### config.mk
export PLATFORM = asap7
export DESIGN_NAME = id_ex_stage
export DESIGN_NICKNAME = d
export VERILOG_FILES = /design/src/rtl/id_ex_stage.sv
export SDC_FILE = /design/constraint.sdc
export NUM_CORES = 1
export LEC_CHECK = 0
export BUFFER_PORTS_ARGS = -buffer_cell BUFx2_ASAP7_75t_R
export CAP_MARGIN = 30
export CELL_PAD_IN_SITES_DETAIL_PLACEMENT = 1
export CELL_PAD_IN_SITES_GLOBAL_PLACEMENT = 1
export CORE_ASPECT_RATIO = 1.75
export CORE_MARGIN = 1
export CORE_UTILIZATION = 38
export CORNER = BC
export DETAILED_ROUTE_END_ITERATION = 8
export MAX_ROUTING_LAYER = M5
export PLACE_DENSITY_LB_ADDON = 0.1
export SYNTH_ARGS = -nofsm -noshare
export SYNTH_HDL_FRONTEND = slang
export SYNTH_SLANG_ARGS = --single-unit
### constraint.sdc
# times in ps, capacitances in fF
create_clock -name clk -period 220 [get_ports clk]
set_input_delay 22 -clock clk [delete_from_list [all_inputs] [get_ports clk]]
set_output_delay 22 -clock clk [all_outputs]
set_load 3 [all_outputs]
### src/rtl/id_ex_stage.sv
// id_ex_stage: decode/execute pipeline register for a MIPS-style core.
// Decodes the incoming instruction word into ALU controls and operands and
// registers them with stall (hold) and flush (bubble) control.
// Optional feature macro: FORWARD_EN -- when defined, adds the fwd_* write-back
// port and substitutes in-flight write data for matching source registers.
module id_ex_stage #(
    parameter int bit_size = 32
) (
    input  logic                clk,
    input  logic                rst,
    input  logic                stall,
    input  logic                flush,
    input  logic                in_valid,
    input  logic [31:0]         instr,
    input  logic [bit_size-1:0] rs_data,
    input  logic [bit_size-1:0] rt_data,
`ifdef FORWARD_EN
    input  logic                fwd_wr_en,
    input  logic [4:0]          fwd_wr_addr,
    input  logic [bit_size-1:0] fwd_wr_data,
`endif
    output logic [3:0]          ALUOp,
    output logic [bit_size-1:0] src1,
    output logic [bit_size-1:0] src2,
    output logic [4:0]          shamt,
    output logic [4:0]          rd_addr,
    output logic                reg_write,
    output logic                is_branch,
    output logic                out_valid,
    output logic                illegal
);

    localparam int PW = 4 + 2 * bit_size + 5 + 5 + 4;

    logic [5:0]          opcode;
    logic [5:0]          funct;
    logic [bit_size-1:0] op1;
    logic [bit_size-1:0] op2;
    logic [bit_size-1:0] imm_sext;
    logic [bit_size-1:0] imm_zext;

    logic [3:0]          dec_alu;
    logic                is_r;
    logic                is_i;
    logic                is_b;
    logic                use_sext;

    logic [bit_size-1:0] nxt_src1;
    logic [bit_size-1:0] nxt_src2;
    logic [4:0]          nxt_shamt;
    logic [4:0]          nxt_rd;
    logic                nxt_rw;
    logic                nxt_ill;

    logic [PW-1:0]       stage_d;
    logic [PW-1:0]       stage_q;

    assign opcode   = instr[31:26];
    assign funct    = instr[5:0];
    assign imm_sext = {{(bit_size-16){instr[15]}}, instr[15:0]};
    assign imm_zext = {{(bit_size-16){1'b0}}, instr[15:0]};

`ifdef FORWARD_EN
    // Substitute the in-flight write-back value for a matching non-zero source register
    always_comb begin
        op1 = rs_data;
        op2 = rt_data;
        if (fwd_wr_en && (fwd_wr_addr != 5'd0) && (fwd_wr_addr == instr[25:21])) begin
            op1 = fwd_wr_data;
        end
        if (fwd_wr_en && (fwd_wr_addr != 5'd0) && (fwd_wr_addr == instr[20:16])) begin
            op2 = fwd_wr_data;
        end
    end
`else
    logic unused_rs_field;
    assign unused_rs_field = ^instr[25:21];
    assign op1 = rs_data;
    assign op2 = rt_data;
`endif

    // Classify the instruction and pick the ALU operation code
    always_comb begin
        dec_alu  = 4'b0000;
        is_r     = 1'b0;
        is_i     = 1'b0;
        is_b     = 1'b0;
        use_sext = 1'b0;
        case (opcode)
            6'b000000: begin
                case (funct)
                    6'b100000: dec_alu = 4'b0001;
                    6'b100010: dec_alu = 4'b0010;
                    6'b100100: dec_alu = 4'b0011;
                    6'b100101: dec_alu = 4'b0100;
                    6'b100110: dec_alu = 4'b0101;
                    6'b100111: dec_alu = 4'b0110;
                    6'b101010: dec_alu = 4'b0111;
                    6'b000000: dec_alu = 4'b1000;
                    6'b000010: dec_alu = 4'b1001;
                    default:   dec_alu = 4'b0000;
                endcase
                is_r = (dec_alu != 4'b0000);
            end
            6'b001000: begin is_i = 1'b1; use_sext = 1'b1; dec_alu = 4'b0001; end
            6'b001010: begin is_i = 1'b1; use_sext = 1'b1; dec_alu = 4'b0111; end
            6'b001100: begin is_i = 1'b1; dec_alu = 4'b0011; end
            6'b001101: begin is_i = 1'b1; dec_alu = 4'b0100; end
            6'b001110: begin is_i = 1'b1; dec_alu = 4'b0101; end
            6'b000100: begin is_b = 1'b1; dec_alu = 4'b1010; end
            6'b000101: begin is_b = 1'b1; dec_alu = 4'b1011; end
            default:   dec_alu = 4'b0000;
        endcase
    end

    // Build operand/destination fields; unrecognised encodings leave everything zero
    always_comb begin
        nxt_src1  = '0;
        nxt_src2  = '0;
        nxt_shamt = 5'd0;
        nxt_rd    = 5'd0;
        if (is_r) begin
            nxt_src1  = op1;
            nxt_src2  = op2;
            nxt_shamt = instr[10:6];
            nxt_rd    = instr[15:11];
        end else if (is_i) begin
            nxt_src1 = op1;
            nxt_src2 = use_sext ? imm_sext : imm_zext;
            nxt_rd   = instr[20:16];
        end else if (is_b) begin
            nxt_src1 = op1;
            nxt_src2 = op2;
        end
        nxt_rw  = (is_r || is_i) && (nxt_rd != 5'd0);
        nxt_ill = !(is_r || is_i || is_b);
        stage_d = {dec_alu, nxt_src1, nxt_src2, nxt_shamt, nxt_rd,
                   nxt_rw, is_b, 1'b1, nxt_ill};
    end

    // Pipeline register: reset clears, flush or an invalid load inserts a bubble, stall holds
    always_ff @(posedge clk or posedge rst) begin
        if (rst) begin
            stage_q <= '0;
        end else if (flush || (!stall && !in_valid)) begin
            stage_q <= '0;
        end else if (!stall) begin
            stage_q <= stage_d;
        end
    end

    assign {ALUOp, src1, src2, shamt, rd_addr, reg_write, is_branch, out_valid, illegal} = stage_q;

endmodule
==> results of run 1 <==
-- layer usage --
metal / track usage, % / up-vias
M3: 24.0 / 384
M4: 3.25 / 102
M5: 3.53 / 0
M2: 20.5 / 2850
M7: - / -
M6: - / 0
M1: - / 1950
-- power groups by stage --
| stage | Sequential (uW) | Clock (uW) | Combinational [uW] |
|---|---|---|---|
| after floorplan | 323 | 0 | 67.9 |
| after global placement | 323 | 0 | 124 |
| after detailed placement | 323 | 0 | 125 |
| after CTS | 314 | 377 | 175 |
| after global routing | 313 | 390 | 191 |
| final | 313 | 372 | 182 |
-- cells by family (layout without fill, tap and decap cells) --
group | count (synthesis) | after routing | share of synthesized area [%]
AOI/OAI and AO/OA | 109 | 109 | 25.8
xor gates and xnor gates | 2 | 2 | 0.593
buffers and inverters | 120 | 451 | 11.4
DFF | 82 | 82 | 57.4
other | 1 | 82 | 0.0808
and+or+nand+nor | 26 | 26 | 4.71
-- cell usage after synthesis, drive strengths merged --
cell type,number
AO21,15
BUF,24
AO221,18
DFFASRHQN,82
XNOR2,1
AO222,12
OA31,1
OR3,1
NOR3,1
XOR2,1
OA211,2
OA21,6
INV,96
NOR2,3
NAND2,1
TIEHI,1
OR5,1
OR4,3
AND2,6
AND4,3
AOI21,1
AO32,54
AND3,7
-- area by class of cell --
type                    instances  area [sq um]
multi-input cells             137          16.8
clock inverters                 3         0.248
flip-flops and latches         82          31.1
well taps                     116          3.38
fillers                      1143          54.5
inverters                      96          4.21
tie cells                      82          3.59
clock buffers                  13          1.53
repair buffers                339          25.0
-- critical path, stage by stage --
cell,delay [ps]
BUFx2,11
BUFx2,19
OR3x1,31
INVx1,9
OA21x2,19
OA21x2,47
AO222x2,26
BUFx2,13
-- worst max-delay path by stage --
stage	end	slack, ps
floorplan	stage_q[46]	47
global placement	stage_q[32]	19
detailed placement	stage_q[32]	17
CTS	stage_q[25]	54
global route	stage_q[25]	48
finish	stage_q[29]	50
-- cells in the final DEF (no fill, tap or decap), types with 2 or more instances in the layout --
| cell type | synthesis | layout |
|---|---|---|
| AND4x1 | 3 | 3 |
| AO32x2 | 31 | 31 |
| AO222x2 | 12 | 12 |
| OR4x1 | 2 | 2 |
| BUFx6f | 3 | 3 |
| INVx4 | 0 | 2 |
| AO221x1 | 18 | 18 |
| AO32x1 | 23 | 23 |
| BUFx2 | 21 | 332 |
| DFFASRHQNx1 | 82 | 82 |
| AO21x1 | 15 | 15 |
| NOR2x1 | 2 | 2 |
| AND3x1 | 6 | 6 |
| TIEHIx1 | 1 | 82 |
| AND2x2 | 6 | 6 |
| BUFx3 | 0 | 6 |
| OA211x2 | 2 | 2 |
| BUFx12 | 0 | 2 |
| BUFx4 | 0 | 9 |
| INVx1 | 96 | 95 |
| OA21x2 | 6 | 6 |
-- stage by stage --
stage / total power (uW) / hold slack (ps)
detailed placement: 448 / 36.2
global route: 894 / 0.146
floorplan: 391 / 23.6
global placement: 447 / 36.2
finish: 868 / 1.62
CTS: 866 / 0.128
-- timing repair --
action,4_1_cts,5_1_grt
endpoints found under the hold margin,96,11
gates resized for setup,0,0
hold buffers,143,10
==> results.sh, run 1 <==
export IMPL_ys_top_cells_by_area="DFFASRHQNx1 (57%), INVx1 (7.8%), AO32x2 (7.5%), AO32x1 (5.0%), AO221x1 (4.8%)"
export IMPL_maxSlewViolCount=0
export IMPL_avgSynthCellArea_sq_um=0.159
export IMPL_whs_path_depth=3
export IMPL_cts_htree_levels=3
export IMPL_slew_headroom_pct=73.5
export IMPL_r2r_slack_ps=114
export IMPL_yosysWarnings=1
export IMPL_p_clk_share_pct=42.9
export IMPL_reg2reg_from="stage_q[22]"
export IMPL_stdcell_count=868
export IMPL_final_layout_size_suffix_gt1_share_pct=55.7
export IMPL_reg_top3="stage_q x82"
export IMPL_row_count=58
export IMPL_drt_m2_wl_um=559
export IMPL_synth_seq_area_share_pct=57.4
export IMPL_wl_per_cell_um=1.98
export IMPL_hold_viol=0
export IMPL_min_period_ps=170
export IMPL_nets=848
export IMPL_post_cts_setup_buffers=0
export IMPL_numPortBuffers=177
export IMPL_startpoint="instr[28]"
export IMPL_pre_cts_slack_ps=16.5
export IMPL_post_place_cells=699
export IMPL_final_util_pct=61.2
export IMPL_clkTransAtPathRegs_ps=21
export IMPL_crit_arrival_ps=203
export IMPL_rr_worst_depth=4
export IMPL_die_w_um=11.0
export IMPL_cts_tree="done"
export IMPL_core_sq_um=140
export IMPL_cts_buffers=9
export IMPL_first_pass_iters=5
export IMPL_dp_hpwl_mm=1.17
export IMPL_worstMarginPinSlew_ps=84.7
export IMPL_setup_violations=0
export IMPL_drcViolationCount=0
export IMPL_gp_congestion=0.583
export IMPL_cp_end_kind="flip-flop"
export IMPL_grt_pass1_vias=5355
export IMPL_hold_start="rt_data[28]"
export IMPL_hp_class="input port to flip-flop"
export IMPL_pwr_share_comb_pct=21.0
export IMPL_path_class="input port to flip-flop"
export IMPL_synth_distinct_cells=28
export IMPL_hold_path_endpoint="stage_q[42]"
export IMPL_antenna_cells=0
export IMPL_grt_pass1_wl_mm=2.67
export IMPL_min_period_over_period_pct=77.3
export IMPL_power_density_nw_per_um2=10100
export IMPL_cp_max_fo=32
export IMPL_syn_area_sq_um=54.1
export IMPL_setup_ws_ps=49.9
export IMPL_worstPathRequired_ps=253
export IMPL_grt_max_degree=38
export IMPL_ant_nets=0
export IMPL_dr_wl_m4_um=151
export IMPL_status="completed"
export IMPL_largest_reg_flops=82
export IMPL_p_sw_share_pct=32.8
export IMPL_cts_root_buf="BUFx4"
export IMPL_synth_top_area_cell="DFFASRHQNx1"
export IMPL_clock_fmax_ghz=5.88
export IMPL_critPathLaunchType="input port"
export IMPL_syn_to_final_growth_pct=58.7
export IMPL_cts_max_path_buffers=2
export IMPL_ir_drop_mv=3.39
export IMPL_dieHeight_um=17.8
export IMPL_largest_register="stage_q"
export IMPL_r2r_end="stage_q[22]"
export IMPL_cts_sinks=82
export IMPL_grtUsageTotal_pct=13.8
export IMPL_dieArea_sq_um=196
export IMPL_clkLatencyLatePin_ps=46
export IMPL_routed_via_density=6.09
export IMPL_dpl_instance_area_sq_um=73.0
export IMPL_initial_core_util_pct=38.6
export IMPL_p_leak_uw=0.0418
export IMPL_m3WireLength_um=928
export IMPL_rsz0062_at_grt="false"
export IMPL_synth_top_area_share_pct=57.4
export IMPL_design_area_sq_um=85.9
export IMPL_drt_wl_total_mm=1.72
export IMPL_seqPwrFrac_pct=36.1
export IMPL_pin_count=183
export IMPL_finalClockSkew_ps=0
export IMPL_synthCells=340
export IMPL_drt_iter0_drc=159
export IMPL_ys_seq_elements=82
export IMPL_grt_overflow_total=0
export IMPL_p_int_uw=583
export IMPL_num_vias=5286
export IMPL_topRoutingLayerUsed="M5"
export IMPL_p_sw_uw=285
export IMPL_maxCapViolations=0
export IMPL_fin_setup_tns_ps=0
No activity file was read; power rests on OpenSTA's default activity.
==> run 2: changes to the inputs <==
clock period = 163 ps   (was 220 ps; I/O delays follow)
==> results.sh, run 2 (same netlist as run 1, synthesis figures left out) <==
export IMPL_layout_commonest_cell="BUFx2"
export IMPL_r2r_slack_ps=54
export IMPL_grtUsageTotal_pct=14.9
export IMPL_ir_drop_mv=6.25
export IMPL_finalClockSkew_ps=0
export IMPL_dp_hpwl_mm=1.24
export IMPL_hold_viol=0
export IMPL_worstMarginPinSlew_ps=72.6
export IMPL_rsz0062_at_grt="false"
export IMPL_row_count=58
export IMPL_maxCapViolations=0
export IMPL_hold_ws_ps=1.94
export IMPL_grt_max_degree=38
export IMPL_cpMostUsedCell="BUFx2"
export IMPL_worstPathRequired_ps=197
export IMPL_most_common_layout_cells="BUFx2 (349), INVx1 (95), DFFASRHQNx1 (82), TIEHIx1 (82), AO32x2 (31)"
export IMPL_post_place_cells=726
export IMPL_cts_resized=0
export IMPL_drt_wl_total_mm=1.91
export IMPL_nets=894
export IMPL_min_period_over_period_pct=85.4
export IMPL_n_fill_cell=1178
export IMPL_final_layout_size_suffix_gt1_share_pct=58.2
export IMPL_cts_buffers=9
export IMPL_ant_nets=0
export IMPL_pin_count=183
export IMPL_syn_to_final_growth_pct=66.0
export IMPL_stdcell_count=912
export IMPL_cts_tree="done"
export IMPL_status="completed"
export IMPL_slew_headroom_pct=77.3
export IMPL_antenna_cells=0
export IMPL_drt_iter0_drc=157
export IMPL_cp_max_fo=16
export IMPL_cts_max_path_buffers=2
export IMPL_crit_path_top_delay_cell="OR3x1"
export IMPL_numPortBuffers=177
export IMPL_setup_violations=0
export IMPL_clkLatencyLatePin_ps=46
export IMPL_cts_sinks=82
export IMPL_cp_end_kind="flip-flop"
export IMPL_critPathTopFamily="buffers and inverters"
export IMPL_hp_class="input port to async pin"
export IMPL_largest_reg_flops=82
export IMPL_num_vias=5548
export IMPL_min_period_ps=139
export IMPL_path_cells="BUFx2 > BUFx2 > OR3x1 > INVx1 > OA21x2 > OA21x2 > BUFx6f > AO222x2 > BUFx2"
export IMPL_clkTransAtPathRegs_ps=20
export IMPL_maxSlewViolCount=0
export IMPL_design_area_sq_um=89.9
export IMPL_path_class="input port to flip-flop"
export IMPL_power_uw=1150
export IMPL_max_stage_delay_ps=29
export IMPL_grt_pass1_wl_mm=2.86
export IMPL_grt_overflow_total=0
export IMPL_fin_setup_tns_ps=0
export IMPL_critPathLaunchType="input port"
export IMPL_core_sq_um=140
export IMPL_die_w_um=11.0
export IMPL_largest_register="stage_q"
export IMPL_crit_arrival_ps=173
export IMPL_grt_pass1_vias=5529
export IMPL_initial_core_util_pct=38.6
export IMPL_cts_htree_levels=3
export IMPL_first_pass_iters=4
export IMPL_p_leak_uw=0.0454
export IMPL_gp_congestion=0.586
export IMPL_cts_root_buf="BUFx4"
export IMPL_clock_fmax_ghz=7.18
export IMPL_dieArea_sq_um=196
export IMPL_dpl_instance_area_sq_um=75.9
export IMPL_wl_per_cell_um=2.10
export IMPL_routed_via_density=6.08
export IMPL_drcViolationCount=0
export IMPL_dieHeight_um=17.8
export IMPL_path_buf_inv=5
export IMPL_power_density_nw_per_um2=12800
export IMPL_reg_top3="stage_q x82"
==> run 2: cell types whose count changed in the layout (fill, tap and decap cells not counted), sizes merged <==
cell | previous run | this run
BUF | 352 | 395
INV | 99 | 100
==> run 2: tightest hold or removal path, cell delays in order <==
cell and delay [ps]:
BUFx2 10, BUFx2 12, BUFx2 13, INVx2 25
==> run 2: path summary, 6_finish.rpt <==
kind	from	end	cells past startpoint
min in group clk	instr[1]	stage_q[15]	3
hold / removal	rst	stage_q[41]	4
hold reg to reg	stage_q[10]	stage_q[10]	2
setup / recovery	instr[4]	stage_q[25]	9
setup reg to reg	stage_q[6]	stage_q[6]	4
max in group asynchronous	rst	stage_q[3]	5
==> run 2: metrics by stage <==
| step | utilization (%) | setup WS (ps) |
|---|---|---|
| floorplan | - | -3.45 |
| finish | 64.0 | 23.8 |
| global route | 64.0 | 20.9 |
| global placement | 54.0 | -11.2 |
| CTS | 62.9 | 26.6 |
| detailed placement | 54.0 | -12.6 |
==> run 2: layout make-up <==
class / count / area [sq um] / area share, %
Clock buffer: 10 / 1.15 / 1.28
Tie cell: 82 / 3.59 / 3.99
Multi-Input combinational cell: 137 / 16.8 / 18.7
Inverter: 96 / 4.21 / 4.69
Timing Repair Buffer: 385 / 29.3 / 32.6
Sequential cell: 82 / 31.1 / 34.6
Clock inverter: 4 / 0.335 / 0.373
Tap cell: 116 / 3.38 / 3.76
==> run 2: timing repair <==
action / 4_1_cts / 5_1_grt
setup buffers: 0 / 0
hold buffers: 151 / 21
hold endpoints to repair: 92 / 12
==> run 2: layer usage <==
metal	global-route usage [%]	vias up	wire length [um]
M1	-	2040	-
M2	21.8	2954	588
M3	26.9	443	1080
M4	2.66	111	151
M5	3.65	0	88
M6	-	0	0
M7	-	-	0
==> run 2: report_power, final <==
| group | internal [uW] | switching (uW) | leakage (uW) |
|---|---|---|---|
| Clock | 188 | 269 | 0.00116 |
| Sequential | 421 | 2.06 | 0.00817 |
| Combinational | 144 | 130 | 0.0361 |
| Total | 753 | 401 | 0.0454 |
==> run 3: changes to the inputs <==
CORE_ASPECT_RATIO = not set   (was 1.75)
==> results.sh, run 3 (same netlist as run 1, synthesis figures left out) <==
export IMPL_grt_pass1_wl_mm=2.73
export IMPL_grt_max_degree=38
export IMPL_core_sq_um=138
export IMPL_cp_max_fo=37
export IMPL_cts_htree_levels=3
export IMPL_cts_buffers=9
export IMPL_clock_fmax_ghz=7.17
export IMPL_initial_core_util_pct=39.2
export IMPL_drt_iter0_drc=227
export IMPL_drt_wl_total_mm=1.84
export IMPL_cts_tree="done"
export IMPL_whs_path_depth=3
export IMPL_routed_via_density=6.40
export IMPL_pre_cts_slack_ps=-13.9
export IMPL_worstMarginPinSlew_ps=64.7
export IMPL_grtUsageTotal_pct=14.5
export IMPL_clkTransAtPathRegs_ps=20
export IMPL_hold_ws_ps=1.91
export IMPL_dieArea_sq_um=194
export IMPL_r2r_end="stage_q[21]"
export IMPL_power_density_nw_per_um2=13300
export IMPL_r2r_slack_ps=55
export IMPL_num_vias=5703
export IMPL_maxSlewViolCount=0
export IMPL_dieHeight_um=13.9
export IMPL_critPathLaunchType="input port"
export IMPL_worstPathRequired_ps=197
export IMPL_path_cells="BUFx2 > INVx1 > BUFx3 > AND2x2 > BUFx6f > AO32x1 > AO21x1 > BUFx2"
export IMPL_slew_headroom_pct=79.8
export IMPL_pin_count=183
export IMPL_cp_end_kind="flip-flop"
export IMPL_min_period_over_period_pct=85.6
export IMPL_cts_root_buf="BUFx4"
export IMPL_hold_start="instr[2]"
export IMPL_p_sw_share_pct=34.8
export IMPL_status="completed"
export IMPL_most_common_layout_cells="BUFx2 (350), INVx1 (95), DFFASRHQNx1 (82), TIEHIx1 (82), BUFx3 (32)"
export IMPL_dp_hpwl_mm=1.18
export IMPL_clkLatencyLatePin_ps=48
export IMPL_p_clk_share_pct=41.3
export IMPL_die_w_um=13.9
export IMPL_row_count=43
export IMPL_max_stage_delay_ps=33
export IMPL_hp_class="input port to flip-flop"
export IMPL_drcViolationCount=0
export IMPL_largest_reg_flops=82
export IMPL_ant_nets=0
export IMPL_seqPwrFrac_pct=35.5
export IMPL_antenna_cells=0
export IMPL_ir_drop_mv=7.16
export IMPL_crit_arrival_ps=174
export IMPL_layout_commonest_cell="BUFx2"
export IMPL_min_period_ps=139
export IMPL_pwr_share_comb_pct=23.2
export IMPL_cts_resized=0
export IMPL_largest_register="stage_q"
export IMPL_p_int_uw=776
export IMPL_design_area_sq_um=89.7
export IMPL_reg2reg_from="stage_q[21]"
export IMPL_dpl_instance_area_sq_um=75.4
export IMPL_wl_per_cell_um=2.07
export IMPL_dr_wl_m4_um=164
export IMPL_rr_worst_depth=4
export IMPL_post_place_cells=702
export IMPL_numPortBuffers=177
export IMPL_grt_pass1_vias=5459
export IMPL_setup_violations=0
export IMPL_path_class="input port to flip-flop"
export IMPL_setup_ws_ps=23.5
export IMPL_m3WireLength_um=935
export IMPL_gp_congestion=0.604
export IMPL_grt_overflow_total=0
export IMPL_cts_sinks=82
export IMPL_p_leak_uw=0.0459
export IMPL_path_buf_inv=5
export IMPL_cts_max_path_buffers=2
export IMPL_final_layout_size_suffix_gt1_share_pct=58.6
export IMPL_rsz0062_at_grt="false"
export IMPL_syn_to_final_growth_pct=65.7
export IMPL_nets=901
export IMPL_reg_top3="stage_q x82"
export IMPL_hold_path_endpoint="stage_q[16]"
export IMPL_stdcell_count=891
export IMPL_p_sw_uw=414
export IMPL_finalClockSkew_ps=0
export IMPL_first_pass_iters=4
export IMPL_drt_m2_wl_um=628
export IMPL_cpMostUsedCell="BUFx2"
export IMPL_critPathTopFamily="buffers and inverters"
export IMPL_crit_path_top_delay_cell="BUFx3"
export IMPL_maxCapViolations=0
export IMPL_hold_viol=0
## run 3: changes by cell type in the layout (fill, tap and decap cells not counted), sizes merged
cell / previous run / this run
BUF: 395 / 403
INV: 100 / 101
## run 3: timing repair
item	CTS	global route
setup buffers	0	0
endpoints found under the hold margin	93	18
hold buffers	145	28
## run 3: final cells by class
type                       instances  area [sq um]
fill                            1161          48.2
sequential                        82          31.1
timing repair buffer             392          29.8
multi-input combinational        137          16.8
inverter                          96          4.21
tie                               82          3.59
tap                               86          2.51
clock buffer                      11          1.27
clock inverter                     5         0.452
## run 3: through the flow
step	power, uW	utilization, %	setup TNS [ps]
floorplan	528	-	-103
global placement	621	54.7	-542
detailed placement	623	54.7	-617
CTS	1180	63.6	0
global route	1230	65.1	0
finish	1190	65.1	0
## run 3: how the worst max path moves through the flow
stage	start	end	slack [ps]	cells after the start
3_3_place_gp	instr[29]	stage_q[67]	-12	7
4_1_cts	stage_q[64]	src1[18]	25	2
3_5_place_dp	instr[29]	stage_q[70]	-14	7
6_report	flush	stage_q[20]	24	8
2_1_floorplan	instr[29]	stage_q[46]	-3	6
5_1_grt	stage_q[68]	src1[22]	19	2
## run 3: layer usage
layer	global-route usage, %	share of wire (%)
M2	23.0	34
M3	23.6	51
M4	2.75	8.9
M5	4.86	6.2
M6	-	0
M7	-	0
## run 3: worst min-delay path, stage by stage
cell     delay, ps
BUFx2           15
BUFx3           14
AO222x2         19
## run 3: power by group through the flow
stage	Clock (uW)	Combinational (uW)	Sequential, uW
after floorplan	0	91.7	436
after global placement	0	185	436
after detailed placement	0	187	436
after CTS	495	257	423
after global routing	517	289	422
final	491	276	423
